`config.mk`:
```
export PLATFORM = asap7
export DESIGN_NAME = simple_core_mc
export DESIGN_NICKNAME = d
export VERILOG_FILES = /design/src/rtl/simple_core_pkg.sv /design/src/rtl/simple_core_regfile.sv /design/src/rtl/simple_core_mc.sv
export SDC_FILE = /design/constraint.sdc
export NUM_CORES = 1
export LEC_CHECK = 0
export ABC_AREA = 1
export BUFFER_PORTS_ARGS = -buffer_cell BUFx4_ASAP7_75t_R
export CORE_MARGIN = 1
export CORE_UTILIZATION = 50
export CORNER = TC
export CTS_BUF_LIST = BUFx8_ASAP7_75t_R
export DETAILED_ROUTE_END_ITERATION = 10
export PLACE_DENSITY = 0.71
export SKIP_CTS_REPAIR_TIMING = 1
export SLEW_MARGIN = 20
export SYNTH_ARGS = -nofsm -noshare
export SYNTH_HDL_FRONTEND = slang
export SYNTH_SLANG_ARGS = --single-unit
```
`constraint.sdc`:
```
# times in ps, capacitances in fF
create_clock -name clk -period 368 [get_ports clk]
set_input_delay 55.2 -clock clk [delete_from_list [all_inputs] [get_ports clk]]
set_output_delay 55.2 -clock clk [all_outputs]
set_load 2 [all_outputs]
```
`src/rtl/simple_core_pkg.sv`:
```
// Shared definitions for the simple_core_mc multi-cycle core: opcodes, FSM
// states and instruction field extraction for any register-address width.
package simple_core_pkg;

    localparam logic [1:0] OP_ADD   = 2'b00;
    localparam logic [1:0] OP_LOAD  = 2'b01;
    localparam logic [1:0] OP_STORE = 2'b10;
    localparam logic [1:0] OP_HALT  = 2'b11;

    typedef enum logic [1:0] {
        ST_FETCH,
        ST_EXEC,
        ST_MEM,
        ST_HALT
    } state_e;

    // Widest instruction word / register field the helpers can slice.
    localparam int unsigned INSTR_MAX_W = 32;
    localparam int unsigned FIELD_MAX_W = 8;

    function automatic logic [1:0] instr_op(input logic [INSTR_MAX_W-1:0] instr,
                                            input int unsigned            reg_aw);
        logic [INSTR_MAX_W-1:0] sh;
        sh = instr >> (3 * reg_aw);
        return sh[1:0];
    endfunction

    // slot 2 = rd, slot 1 = rs1, slot 0 = rs2
    function automatic logic [FIELD_MAX_W-1:0] instr_field(input logic [INSTR_MAX_W-1:0] instr,
                                                           input int unsigned            reg_aw,
                                                           input int unsigned            slot);
        logic [INSTR_MAX_W-1:0] sh;
        logic [INSTR_MAX_W-1:0] mask;
        sh   = instr >> (slot * reg_aw);
        mask = (INSTR_MAX_W'(1) << reg_aw) - INSTR_MAX_W'(1);
        sh   = sh & mask;
        return sh[FIELD_MAX_W-1:0];
    endfunction

    function automatic logic [FIELD_MAX_W-1:0] instr_rd(input logic [INSTR_MAX_W-1:0] instr,
                                                        input int unsigned            reg_aw);
        return instr_field(instr, reg_aw, 2);
    endfunction

    function automatic logic [FIELD_MAX_W-1:0] instr_rs1(input logic [INSTR_MAX_W-1:0] instr,
                                                         input int unsigned            reg_aw);
        return instr_field(instr, reg_aw, 1);
    endfunction

    function automatic logic [FIELD_MAX_W-1:0] instr_rs2(input logic [INSTR_MAX_W-1:0] instr,
                                                         input int unsigned            reg_aw);
        return instr_field(instr, reg_aw, 0);
    endfunction

endpackage

```
`src/rtl/simple_core_regfile.sv`:
```
// NREG x DATA_W register file: two combinational read ports, one synchronous
// write port; a write lands at the clock edge, so same-cycle reads see old data.
module simple_core_regfile #(
    parameter int DATA_W = 8,
    parameter int REG_AW = 2
) (
    input  logic              clk,
    input  logic              rst,
    input  logic [REG_AW-1:0] rs1_addr_i,
    input  logic [REG_AW-1:0] rs2_addr_i,
    output logic [DATA_W-1:0] rs1_data_o,
    output logic [DATA_W-1:0] rs2_data_o,
    input  logic              we_i,
    input  logic [REG_AW-1:0] waddr_i,
    input  logic [DATA_W-1:0] wdata_i
);

    localparam int NREG = 2 ** REG_AW;

    logic [DATA_W-1:0] regs_q [NREG];

    // NOTE: this array is architectural state that must read as zero after reset,
    // so it is reset in full; that keeps it in flops rather than a RAM macro.
    always_ff @(posedge clk) begin
        if (rst) begin
            for (int i = 0; i < NREG; i++) begin
                regs_q[i] <= '0;
            end
        end else if (we_i) begin
            regs_q[waddr_i] <= wdata_i;
        end
    end

    assign rs1_data_o = regs_q[rs1_addr_i];
    assign rs2_data_o = regs_q[rs2_addr_i];

endmodule

```
`src/rtl/simple_core_mc.sv`:
```
// Multi-cycle SimpleCPU core: FETCH/EXEC/MEM/HALT FSM, PC and ALU, with
// req/valid instruction fetch and req/ready data access.
module simple_core_mc
    import simple_core_pkg::*;
#(
    parameter int DATA_W   = 8,
    parameter int REG_AW   = 2,
    parameter int PC_W     = 4,
    parameter int PROG_LEN = 6,
    parameter int DMEM_AW  = 4
) (
    input  logic                  clk,
    input  logic                  rst,
    output logic                  imem_req,
    output logic [PC_W-1:0]       imem_addr,
    input  logic [2+3*REG_AW-1:0] imem_rdata,
    input  logic                  imem_valid,
    output logic                  dmem_req,
    output logic                  dmem_we,
    output logic [DMEM_AW-1:0]    dmem_addr,
    output logic [DATA_W-1:0]     dmem_wdata,
    input  logic [DATA_W-1:0]     dmem_rdata,
    input  logic                  dmem_ready,
    output logic [PC_W-1:0]       pc,
    output logic                  carry,
    output logic                  halted
);

    localparam int IW = 2 + 3 * REG_AW;

    state_e            state_q, state_d;
    logic [PC_W-1:0]   pc_q, pc_d;
    logic [IW-1:0]     ir_q, ir_d;
    logic              carry_q, carry_d;
    logic              boot_q;

    logic [1:0]        op;
    logic [REG_AW-1:0] rd_idx, rs1_idx, rs2_idx;
    logic [DATA_W-1:0] rs1_data, rs2_data;
    logic [DATA_W:0]   sum;
    logic [PC_W-1:0]   pc_adv;
    logic              rf_we;
    logic [DATA_W-1:0] rf_wdata;

    assign op      = instr_op(INSTR_MAX_W'(ir_q), REG_AW);
    assign rd_idx  = REG_AW'(instr_rd(INSTR_MAX_W'(ir_q), REG_AW));
    assign rs1_idx = REG_AW'(instr_rs1(INSTR_MAX_W'(ir_q), REG_AW));
    assign rs2_idx = REG_AW'(instr_rs2(INSTR_MAX_W'(ir_q), REG_AW));

    simple_core_regfile #(
        .DATA_W(DATA_W),
        .REG_AW(REG_AW)
    ) u_regfile (
        .clk       (clk),
        .rst       (rst),
        .rs1_addr_i(rs1_idx),
        .rs2_addr_i(rs2_idx),
        .rs1_data_o(rs1_data),
        .rs2_data_o(rs2_data),
        .we_i      (rf_we),
        .waddr_i   (rd_idx),
        .wdata_i   (rf_wdata)
    );

    assign sum    = {1'b0, rs1_data} + {1'b0, rs2_data};
    assign pc_adv = (pc_q == PC_W'(PROG_LEN - 1)) ? '0 : pc_q + 1'b1;

    // NOTE: every output of this block is given a default first, so no path
    // through the case statement can leave a signal unassigned and infer a latch.
    always_comb begin
        state_d  = state_q;
        pc_d     = pc_q;
        ir_d     = ir_q;
        carry_d  = carry_q;
        rf_we    = 1'b0;
        rf_wdata = sum[DATA_W-1:0];
        imem_req = 1'b0;
        dmem_req = 1'b0;
        dmem_we  = 1'b0;

        unique case (state_q)
            ST_FETCH: begin
                // The first cycle out of reset issues no request.
                imem_req = !boot_q;
                if (!boot_q && imem_valid) begin
                    ir_d    = imem_rdata;
                    state_d = ST_EXEC;
                end
            end
            ST_EXEC: begin
                unique case (op)
                    OP_ADD: begin
                        rf_we   = 1'b1;
                        carry_d = sum[DATA_W];
                        pc_d    = pc_adv;
                        state_d = ST_FETCH;
                    end
                    OP_LOAD, OP_STORE: state_d = ST_MEM;
                    default:           state_d = ST_HALT;
                endcase
            end
            ST_MEM: begin
                dmem_req = 1'b1;
                dmem_we  = (op == OP_STORE);
                if (dmem_ready) begin
                    if (op == OP_LOAD) begin
                        rf_we    = 1'b1;
                        rf_wdata = dmem_rdata;
                    end
                    pc_d    = pc_adv;
                    state_d = ST_FETCH;
                end
            end
            default: ;
        endcase
    end

    always_ff @(posedge clk) begin
        if (rst) begin
            state_q <= ST_FETCH;
            pc_q    <= '0;
            ir_q    <= '0;
            carry_q <= 1'b0;
            boot_q  <= 1'b1;
        end else begin
            state_q <= state_d;
            pc_q    <= pc_d;
            ir_q    <= ir_d;
            carry_q <= carry_d;
            boot_q  <= 1'b0;
        end
    end

    assign imem_addr  = pc_q;
    assign dmem_addr  = rs1_data[DMEM_AW-1:0];
    assign dmem_wdata = rs2_data;
    assign pc         = pc_q;
    assign carry      = carry_q;
    assign halted     = (state_q == ST_HALT);

endmodule

```
## Yosys cells after proc, flatten, opt, wreduce, memory -nomap -nowiden

Memories as Yosys holds them, arrays and structs flattened. A register that Yosys moved wholly into a read port is not among the register bits.
Cells that the tools add are included.

- Output and inout bits: 25
- Memories: 1
- RAM bits: 32
- Word-level logic and storage cells: 59
- Bits in registers: 16

- Add/sub/neg operators: 2
- Reduce and logical (&&, ||, !) cells: 12
- Multiplexer cells: 30
- Equal/unequal tests: 9

Memories:

| memory | depth | bits a word | rd ports | clocked after Yosys merged registers in | write ports | RTL line | RTL |
|---|---|---|---|---|---|---|---|
| u_regfile.regs_q | 4 | 8 | 2 | 2 | 4 | simple_core_regfile.sv:20 | `logic [DATA_W-1:0] regs_q [NREG];` |

Operators with widths:

| cell | number |
|---|---|
| 8-bit 2-to-1 mux | 4 |
| 2-bit 2-to-1 mux | 7 |
| 1-bit 2-to-1 mux | 12 |
| 4-bit 2-to-1 mux | 3 |
| 8-bit by 8-bit adder with 9-bit output | 1 |
| 4-bit one-hot mux with 2 select lines | 1 |
| 8-bit OR reduction | 1 |
| 2-bit == test, second input constant | 3 |
| 2-bit inequality test, second input constant | 3 |
| 2-bit one-hot mux with 3 select lines | 1 |
| 3-bit AND reduction | 2 |
| 4-bit by 1-bit adder with 4-bit output, second input constant | 1 |
| 2-bit by 1-bit == test with 1-bit output, second input constant | 2 |
| 4-bit by 3-bit == test with 1-bit output, second input constant | 1 |
| 2-bit logical NOT | 2 |
| 2-bit one-hot mux with 2 select lines | 1 |
| 2-bit AND reduction | 2 |
| 3-bit nonzero test | 1 |
| 1-bit one-hot mux with 2 select lines | 1 |
| 2-bit nonzero test | 1 |
| 2-bit OR reduction | 1 |
| 1-bit logical AND | 1 |
| 1-bit logical NOT | 1 |

## Logic depth before layout (Yosys ltp)

Gate-level depths: netlist of the first run.

- Depth in word-level cells: 9
- Gate-level depth with buffers: 14

## Cells and area by module

A second synthesis of the first run with hierarchy kept.

- Cell total of the unflattened synthesis: 395
- Area total of the unflattened synthesis: 48.085 um^2

By module, submodules not included:

| module | area an instance (um^2) | cells each | instances |
|---|---|---|---|
| simple_core_regfile | 27.396 | 210 | 1 |
| simple_core_mc | 20.689 | 185 | 1 |

## Worst setup path before layout of the first run

No wires, ideal clock.

- Path kind: register -> register
- From: register with a tool-made name
- To: memory u_regfile.regs_q[0][6]
- Period minus slack after synthesis: 350.1 ps
- Data required time: 346.9 ps
- Data arrival time: 329.0 ps
- Cell stages (with the launch flop): 15
- Slack: 17.9 ps
- Path through: DFFHQNx1 > BUFx12f > BUFx12f > OAI21x1 > NOR2x1 > NOR2x2 > NAND2x2 > FAx1 > INVx1 > AOI21x1 > OAI21x1 > OAI21x1 > XOR2x1 > OAI21x1 > OAI21x1

RTL lines:

| what | RTL line |
|---|---|
| to (decl) | simple_core_regfile.sv:20 |

==> results.txt, run 1 <==
R2r endpoint - u_regfile.regs_q[0][2]
Total CTS buffers - 5
Worst path arrival time - 390 ps
Post-Synthesis Cell Area - 51.2 µm²
Yosys top cell area share - 29.6%
CP max stage cell - DFFHQNx2
Worst hold start - rst
Fmax - 2.81 GHz
Wirelength per Cell - 1.79 µm
Tot Pwr - 0.395 mW
Area delta synth->final - 15.9%
Relative max-transition margin - 70.5%
Worst Hold End - boot_q
# DRC - 0
Status - complete, no violations
Min-Delay Path Depth - 1
GPL Wtd Cong - 0.548
Final period util - 96.7%
Yosys cell types - 30
Crit-path max cell delay - 83 ps
Tmin final - 356 ps
DIE WIDTH - 12.1 µm
Skew final - 3.25 ps
Reg2reg setup slack - 12 ps
Worst hold slack - 28.8 ps
Final WS setup - 12.2 ps
Synth Instances - 397
Post-synthesis sequential area ratio - 29.6%
Post-Place Cells - 513
Total die area - 147 µm²
Worst setup EP type - flip-flop
DP Area - 56.8 µm²
Post-layout util - 59.2%
H-tree depth - 2
Clock Sinks - 52
Largest net degree at the start of global routing - 18
DRT Pass-1 Iters - 3
I/O pins - 45
Max VDD drop - 2.79 mV
Skew-Pair Late Insertion Delay - 49 ps
P_int - 0.277 mW
Share of layout cells above drive strength 1 - 35.7%
Number of global-route vias before repair - 3356
P_sw - 0.117 mW
Comb power frac - 26.7%
#FFs+latches synth - 52
Setup Slack @ Placement - -0.858 ps
FF-to-FF path depth - 11
Slew Viols, Final - 0
Crit path kind - reg2reg
Leakage dissipation - 58.1 nW
Clock Path Buffers - 2
Number of buffers added on ports - 44
DR iter-0 viols - 52
Via count - 3494
Row Count - 37
DIE HEIGHT - 12.1 µm
Clock share of power - 27.9%
Cell taking the most area after synthesis - DFFHQNx1
Yosys warns - 1
Initial cell density of the core - 51.1%
Max FO, Critical Path - 6
Worst-path cell chain - AO21x1 > NOR2x1 > NOR2x2 > NAND2x2 > FAx1 > INVx1 > AOI21x1 > BUFx3 > OA21x2 > OR3x1 > OAI22x1
Avg Inst Size Synth - 0.129 µm²
Pin slew with the least headroom to its limit - 94.3 ps
Switching Share - 29.7%
CTS clock-pin slew for the worst setup and hold paths - 19 ps
Setup Viol. Count Final - 0
Sequential fraction of design power - 45.4%
Routed Wire Length - 958 µm
DP Wirelength - 767 µm
Setup TNS - 0 ps
Cell Pwr Density - 6650 mW/mm²
Final Non-Filler Cells - 536
Congestion Overflow GR - 0
CTS root buf - BUFx8
DR vias/cell - 6.52
Required @ worst endpoint - 402 ps
Hold Crit Class - in2reg
Final Hold Vio Count - 0
Detail Route Antenna Nets - 0
Ant diodes - 0
RSZ-0062 raised after global routing - yes
Max Cap Viol - 0
Dominant cells by area after synthesis - DFFHQNx1, NOR2x1, OAI21x1, OAI22x1, NOR2x2
Nets - 482
Cell area after layout - 59.4 µm²
First-pass GRT wire length - 1580 µm
Crit path launch type - flip-flop
CTS tree - done
Core area - 100 µm²
GRT Overall Usage - 8.23%
Net Count, Synth - 418
[cell families after synthesis]
family	synth area share (%)
AOI/OAI and AO/OA	30.5
xor gates and xnor gates	2.25
adders and majority gates	0.398
buffers and inverters	9.16
DFF	29.6
and+or+nand+nor	28.1
[worst max path at each step]
| stage | start | cells after the start | endpoint | slack, ps |
|---|---|---|---|---|
| 5_1_grt | flip-flop | 13 | u_regfile.regs_q[3][6] | -1 |
| 4_1_cts | flip-flop | 13 | u_regfile.regs_q[3][6] | 2 |
| 2_1_floorplan | flip-flop | 14 | u_regfile.regs_q[0][6] | 18 |
| 6_report | flip-flop | 11 | u_regfile.regs_q[0][2] | 12 |
| 3_3_place_gp | flip-flop | 13 | u_regfile.regs_q[1][6] | 6 |
| 3_5_place_dp | flip-flop | 13 | u_regfile.regs_q[3][6] | -0.9 |
[critical path, delay by kind of cell, from the launching register on]
kind	cells	cell delay, ps
buf+inv	2	40
fa+ha+maj	1	19
compound gates	4	95
simple gates	4	99
flops	1	83
[cells in the final DEF (no fill, tap or decap)]
master    netlist  routed
XOR2x1          2       2
NOR2x1         62      62
FAx1            1       1
AOI22x1         1       1
BUFx3           2      29
XOR2x2          5       5
AOI21x1        16      16
DFFHQNx1       52      50
AND2x2         13      13
INVx11          1       1
BUFx6f          6       4
DFFHQNx2        0       2
AND3x1          6       6
OA21x2         21      21
NAND2x1        19      19
BUFx2           6       1
OAI22x1        26      26
OAI21x1        46      46
INVx6           1       1
OA211x2         1       1
OR3x1          16      16
AO21x1         23      23
AND2x4          1       1
BUFx4           0      44
NAND2x2         8       8
INVx2           4       6
INVx1          29      29
NOR2x2         20      20
BUFx8           0       6
AO21x2          2       2
[sequential cells by signal, summed over array words and instances (netlist names), named ones only]
name	cells
state_q	2
imem_addr	4
ir_q	8
u_regfile.regs_q	32
boot_q	1
carry	1
[synthesized netlist by cell type (all sizes together)]
cell type / instances
OAI21: 46
OA21: 21
NAND2: 27
AOI21: 16
NOR2: 82
XOR2: 7
FA: 1
BUF: 21
OA211: 1
INV: 35
AOI22: 1
OR3: 16
AND3: 6
AO21: 25
OAI22: 26
DFFHQN: 52
AND2: 14
[layout make-up]
class | instances | area (µm²)
Clock buffer | 6 | 1.05
Clock inverter | 2 | 0.117
Fill cell | 553 | 41.0
Inverter | 35 | 1.81
Multi-Input combinational cell | 289 | 31.4
Sequential cell | 52 | 15.2
Tap cell | 74 | 2.16
Timing Repair Buffer | 78 | 7.68
[routing by layer]
metal  global-route usage [%]  up-vias  wire length (µm)
M4                       2.26       18                81
M5                       1.58        0                13
M1                          -     1443                 -
M2                       18.8     1884               368
M3                       17.2      149               496
M6                          0        0                 0
M7                          0        -                 0
[power by group through the flow]
stage          combinational (mW)  sequential (mW)  clock (mW)
3_3_place_gp                0.101            0.185           0
5_1_grt                     0.110            0.179       0.116
6_report                    0.105            0.179       0.110
4_1_cts                     0.101            0.179       0.111
3_5_place_dp                0.101            0.185           0
2_1_floorplan              0.0845            0.184           0
Power figures use the tool's default switching activity.
==> run 2: changes to the inputs <==
Settings changed: BUFFER_PORTS_ARGS -buffer_cell BUFx4_ASAP7_75t_R to -buffer_cell BUFx2_ASAP7_75t_R, CTS_BUF_LIST BUFx8_ASAP7_75t_R to BUFx4_ASAP7_75t_R BUFx8_ASAP7_75t_R.
==> run 2 against run 1 <==
  * Final cell count shrank 2.1%
  * Sequential power is essentially flat
  * Register-to-register slack lost 2 ps
  * Die area is the same
  * Non-clock buffer count shrank 11
  * Clock skew grew 1.1 ps
==> results.txt, run 2 (synthesized netlist as in run 1, its figures left out) <==
Status - complete, no violations
Comb power frac - 26.7% (about the same)
Largest net degree at the start of global routing - 19 (+1)
CP delay by family, top - compound AO/OA/AOI/OAI gates
Final WS setup - 9.69 ps (-2.48 ps)
Detail Route Antenna Nets - 0 (unchanged)
Skew final - 4.38 ps (+1.13 ps)
Setup TNS - 0 ps (unchanged)
Final Non-Filler Cells - 525 (-2.1%)
# DRC - 0 (unchanged)
RSZ-0062 raised after global routing - yes
Max Cap Viol - 0 (unchanged)
Clock Path Buffers - 2 (unchanged)
CTS clock-pin slew for the worst setup and hold paths - 32 ps (+13 ps)
Leakage dissipation - 52.9 nW (-9.0%)
Share of layout cells above drive strength 1 - 34.4% (-1.3 points)
CP max stage cell - DFFHQNx2
Number of global-route vias before repair - 3284 (-2.1%)
Register area - 15.2 µm² (about the same)
Core area - 100 µm² (unchanged)
Routed Wire Length - 960 µm (+0.21%)
Worst-path cell chain - BUFx3 > OAI21x1 > NOR2x1 > NOR2x2 > NAND2x2 > FAx1 > INVx1 > AOI21x1 > OAI21x1 > OAI21x1 > XOR2x1 > OAI21x1 > OAI21x1
Worst path arrival time - 404 ps (+14 ps)
Nets - 471 (-2.3%)
P_sw - 0.123 mW (+4.9%)
Number of buffers added on ports - 44 (unchanged)
I/O pins - 45 (unchanged)
CP Buf/Inv Count - 2 (unchanged)
Pin slew with the least headroom to its limit - 92.6 ps (-1.68 ps)
Max FO, Critical Path - 4 (-2)
Wirelength per Cell - 1.83 µm (+2.3%)
H-tree depth - 2 (unchanged)
Setup Viol. Count Final - 0 (unchanged)
DRT Pass-1 Iters - 4 (+1)
Tmin final - 358 ps (+2.48 ps)
Crit-path max cell delay - 78 ps (-5 ps)
Switching Share - 33.6% (+3.9 points)
Final period util - 97.4% (+0.67 points)
GPL Wtd Cong - 0.537 (-2.0%)
CTS root buf - BUFx4
Max VDD drop - 3.01 mV (+8.1%)
Area delta synth->final - 11.4%
Crit path launch type - flip-flop
Congestion Overflow GR - 0 (unchanged)
Ant diodes - 0 (unchanged)
Cell Pwr Density - 6410 mW/mm² (-3.6%)
Via count - 3474 (-0.57%)
Final Hold Vio Count - 0 (unchanged)
DR iter-0 viols - 26 (-50%)
Post-Place Cells - 512 (-0.19%)
DIE HEIGHT - 12.1 µm (unchanged)
Reg with most FFs - u_regfile.regs_q
Initial cell density of the core - 51.1% (unchanged)
DR vias/cell - 6.62 (+1.5%)
Slew Viols, Final - 0 (unchanged)
CTS tree - done
Commonest non-fill, non-tap cell in the layout - NOR2x1
GRT Overall Usage - 8.09% (-0.14 points)
Hold Crit Class - in2reg
Crit path kind - reg2reg
P_int - 0.243 mW (-13%)
Setup Slack @ Placement - 8.73 ps (+9.58 ps)
Worst setup EP type - flip-flop
CP most frequent cell - OAI21x1
Clock Sinks - 52 (unchanged)
Skew-Pair Late Insertion Delay - 60 ps (+11 ps)
Fmax - 2.79 GHz (-0.69%)
Multi-input logic area - 31.4 µm² (unchanged)
Most frequent cells in the layout - NOR2x1, DFFHQNx1, OAI21x1, BUFx2, INVx1
Clock share of power - 24.6% (-3.3 points)
First-pass GRT wire length - 1540 µm (-2.7%)
Largest register FFs - 32 (unchanged)
Total CTS buffers - 5 (unchanged)
Row Count - 37 (unchanged)
Relative max-transition margin - 71.0% (+0.52 points)
Required @ worst endpoint - 413 ps (+11 ps)
Total die area - 147 µm² (unchanged)
DP Wirelength - 779 µm (+1.6%)
DIE WIDTH - 12.1 µm (unchanged)
Sequential fraction of design power - 48.7% (+3.3 points)
Filler cells - 553 (unchanged)
-- run 2: cell count changes in the layout (fill, tap and decap cells not counted), sizes merged --
cell,previous run,this run
CKINVDC,0,1
BUF,84,72
-- run 2: cell type report --
class                   instances  share of cell area, %
repair buffers                 67                   9.56
clock inverters                 3                  0.920
inverters                      35                   3.19
flip-flops and latches         52                   26.7
clock buffers                   5                  0.894
multi-input cells             289                   55.0
well taps                      74                   3.78
-- run 2: path summary, 6_finish.rpt --
check | from | endpoint | cells after the start | slack, ps
worst max-delay path | flip-flop | u_regfile.regs_q[2][6] | 13 | 10
worst min-delay path | imem_rdata[6] | ir_q[6] | 2 | 13
worst max register to register | flip-flop | u_regfile.regs_q[2][6] | 13 | 10
worst min register to register | u_regfile.regs_q[3][1] | u_regfile.regs_q[3][1] | 1 | 53
-- run 2: power groups by stage --
stage / Clock [mW] / Combinational (mW) / Sequential [mW]
after floorplan: 0 / 0.0845 / 0.184
final: 0.0900 / 0.0975 / 0.178
after global placement: 0 / 0.0950 / 0.185
after CTS: 0.0905 / 0.0963 / 0.178
after global routing: 0.0953 / 0.102 / 0.179
after detailed placement: 0 / 0.0961 / 0.185
-- run 2: metal layers --
layer / part of all wire (%) / up-vias / GRT usage [%] / routed length [µm]
M2: 39 / 1870 / 19.0 / 371
M7: 0 / - / 0 / 0
M4: 9.9 / 18 / 2.58 / 95
M1: - / 1421 / - / -
M3: 50 / 165 / 16.3 / 480
M6: 0 / 0 / 0 / 0
M5: 1.3 / 0 / 1.39 / 12
-- run 2: stage by stage --
step	hold slack, ps	cell area, µm²	power (mW)	utilization (%)
CTS	12.0	56.4	0.365	56.2
detailed placement	53.2	55.4	0.282	55.2
global route	9.64	57.1	0.376	56.9
floorplan	44.6	51.2	0.268	-
finish	13.1	57.1	0.366	56.9
global placement	55.2	55.4	0.280	55.2
-- run 2: worst reg2reg max path: cells and delay by family (launching register included) --
kind            cells  stage delay (ps)
flops               1               78
buf+inv             2               46
simple gates        3               55
xor+xnor            1               27
fa+ha+maj           1               22
compound gates      6              118
==> run 3: changes to the inputs <==
Settings changed: RECOVER_POWER set to 25.
Clock period 368 ps to 380 ps, I/O delays scaled along.
==> run 3 against run 2 <==
  * First-iteration DRC count rose by 23%
  * Worst setup slack improved by 9.0 ps
  * Combinational power fell by 7.3%
  * Clock power barely moved
  * Cell area fell by 2.3%
  * Utilization fell by 1.3 points
  * Sequential share of layout area rose by 0.55 points
  * Critical path type unchanged
  * Via count fell by 2.1%
  * Non-clock buffer count fell by 10
==> results.txt, run 3 (synthesized netlist as in run 1, its figures left out) <==
Congestion Overflow GR - 0 (unchanged)
Required @ worst endpoint - 424 ps (+11 ps)
Max VDD drop - 2.70 mV (-10%)
Worst-path cell chain - INVx6 > BUFx3 > NOR2x1 > NOR2x1 > NOR2x2 > NAND2x1 > AND2x2 > NAND2x1 > NOR2x1 > AOI21x1 > AND2x4 > OAI21x1 > AOI21x1
Clock Sinks - 52 (unchanged)
DP Wirelength - 769 µm (-1.3%)
Clock Path Buffers - 2 (unchanged)
DR vias/cell - 6.60 (-0.20%)
Crit-path max cell delay - 77 ps (about the same)
Wirelength per Cell - 1.80 µm (-1.8%)
Initial cell density of the core - 51.1% (unchanged)
Reg with most FFs - u_regfile.regs_q
Setup TNS - 0 ps (unchanged)
DIE HEIGHT - 12.1 µm (unchanged)
Core area - 100 µm² (unchanged)
Cell Pwr Density - 6330 mW/mm² (-1.2%)
Relative max-transition margin - 70.8% (-0.24 points)
CP max stage cell - DFFHQNx1
Largest register FFs - 32 (unchanged)
# DRC - 0 (unchanged)
Slew Viols, Final - 0 (unchanged)
CTS tree - done
Final Hold Vio Count - 0 (unchanged)
CP most frequent cell - NOR2x1
Skew final - 3.93 ps (-0.443 ps)
Status - complete, no violations
DIE WIDTH - 12.1 µm (unchanged)
Nets - 461 (-2.1%)
First-pass GRT wire length - 1530 µm (-0.65%)
Crit path launch type - flip-flop
Fmax - 2.77 GHz (-0.83%)
GPL Wtd Cong - 0.576 (+7.1%)
Number of global-route vias before repair - 3220 (-1.9%)
Routed Wire Length - 925 µm (-3.6%)
Pin slew with the least headroom to its limit - 93.4 ps (+0.764 ps)
DRT Pass-1 Iters - 3 (-1)
Area delta synth->final - 8.79%
GRT Overall Usage - 7.93% (-0.16 points)
RSZ-0062 raised after global routing - no
M3 Usage GRT - 15.9% (-0.37 points)
CTS root buf - BUFx4
CP delay by family, top - simple AND/OR/NAND/NOR gates
Tmin final - 361 ps (+3.00 ps)
M2 Track Usage GR - 19.0% (about the same)
DR iter-0 viols - 32 (+23%)
GR Util M4 - 2.10% (-0.48 points)
Total die area - 147 µm² (unchanged)
Most frequent cells in the layout - NOR2x1, DFFHQNx1, OAI21x1, BUFx2, INVx1
Number of buffers added on ports - 44 (unchanged)
Filler cells - 553 (unchanged)
Global routing's busiest layer - M2
CP Buf/Inv Count - 2 (unchanged)
H-tree depth - 2 (unchanged)
Total CTS buffers - 5 (unchanged)
Detail Route Antenna Nets - 0 (unchanged)
Hold Crit Class - in2reg
Share of layout cells above drive strength 1 - 32.2% (-2.2 points)
Max FO, Critical Path - 12 (+8)
Worst path arrival time - 406 ps (+2 ps)
Setup Viol. Count Final - 0 (unchanged)
I/O pins - 45 (unchanged)
CTS clock-pin slew for the worst setup and hold paths - 26 ps (-5 ps)
Commonest non-fill, non-tap cell in the layout - NOR2x1
Crit path kind - reg2reg
Worst setup EP type - flip-flop
Largest net degree at the start of global routing - 19 (unchanged)
Ant diodes - 0 (unchanged)
Via count - 3401 (-2.1%)
Leakage dissipation - 50.5 nW (-4.4%)
Skew-Pair Late Insertion Delay - 58 ps (-2 ps)
Final period util - 95.1% (-2.3 points)
Tot Pwr - 0.353 mW (-3.5%)
Row Count - 37 (unchanged)
Max Cap Viol - 0 (unchanged)
## run 3: changes by cell type in the layout (fill, tap and decap cells not counted), moves of 2 or more
cell and delta:
INVx5 -2, BUFx6f -3, DFFHQNx2 -3, BUFx4f -2, BUFx4 +2, DFFHQNx1 +3, BUFx3 -5
## run 3: layer usage
| layer | vias to the layer above | wire [µm] |
|---|---|---|
| M4 | 16 | 80 |
| M6 | 0 | 0 |
| M7 | - | 0 |
| M3 | 165 | 447 |
| M5 | 0 | 15 |
| M2 | 1819 | 381 |
| M1 | 1401 | - |
## run 3: final timing paths
path / start / end / slack, ps / cells past startpoint
worst min register to register: u_regfile.regs_q[3][1] / u_regfile.regs_q[3][1] / 54 / 1
worst max register to register: flip-flop / u_regfile.regs_q[3][7] / 19 / 13
worst max-delay path: flip-flop / u_regfile.regs_q[3][7] / 19 / 13
worst min-delay path: imem_rdata[7] / ir_q[7] / 19 / 2
## run 3: metrics by stage
| step | cell area (µm²) | setup slack, ps | util (%) | hold WS (ps) | cells |
|---|---|---|---|---|---|
| 2_1_floorplan | 51.2 | 29.9 | - | 46.4 | 397 |
| 3_3_place_gp | 54.9 | 22.2 | 54.7 | 53.7 | 507 |
| 3_5_place_dp | 54.9 | 18.1 | 54.7 | 54.2 | 507 |
| 4_1_cts | 55.7 | 17.8 | 55.6 | 18.5 | 515 |
| 5_1_grt | 55.7 | 3.22 | 55.6 | 16.4 | 515 |
| 6_report | 55.7 | 18.7 | 55.6 | 19.5 | 515 |
## run 3: area by class of cell
class / count / area (µm²) / share of cell area (%)
multi-input cells: 289 / 31.4 / 56.3
flip-flops and latches: 52 / 15.2 / 27.2
repair buffers: 57 / 4.34 / 7.79
well taps: 74 / 2.16 / 3.87
inverters: 35 / 1.81 / 3.24
clock buffers: 8 / 0.889 / 1.60
## run 3: power breakdown
group	total, mW	leakage [nW]	switching, mW	internal, mW
Sequential	0.173	11.5	0.00567	0.167
Clock	0.0900	1.07	0.0480	0.0420
Combinational	0.0904	37.9	0.0548	0.0356
Total	0.353	50.5	0.108	0.245
## run 3: worst reg2reg max path: cells and delay by family (launching register included)
kind	cells	stage delay, ps
DFF	1	77
buffers and inverters	2	54
and+or+nand+nor	8	158
AOI/OAI and AO/OA	3	59
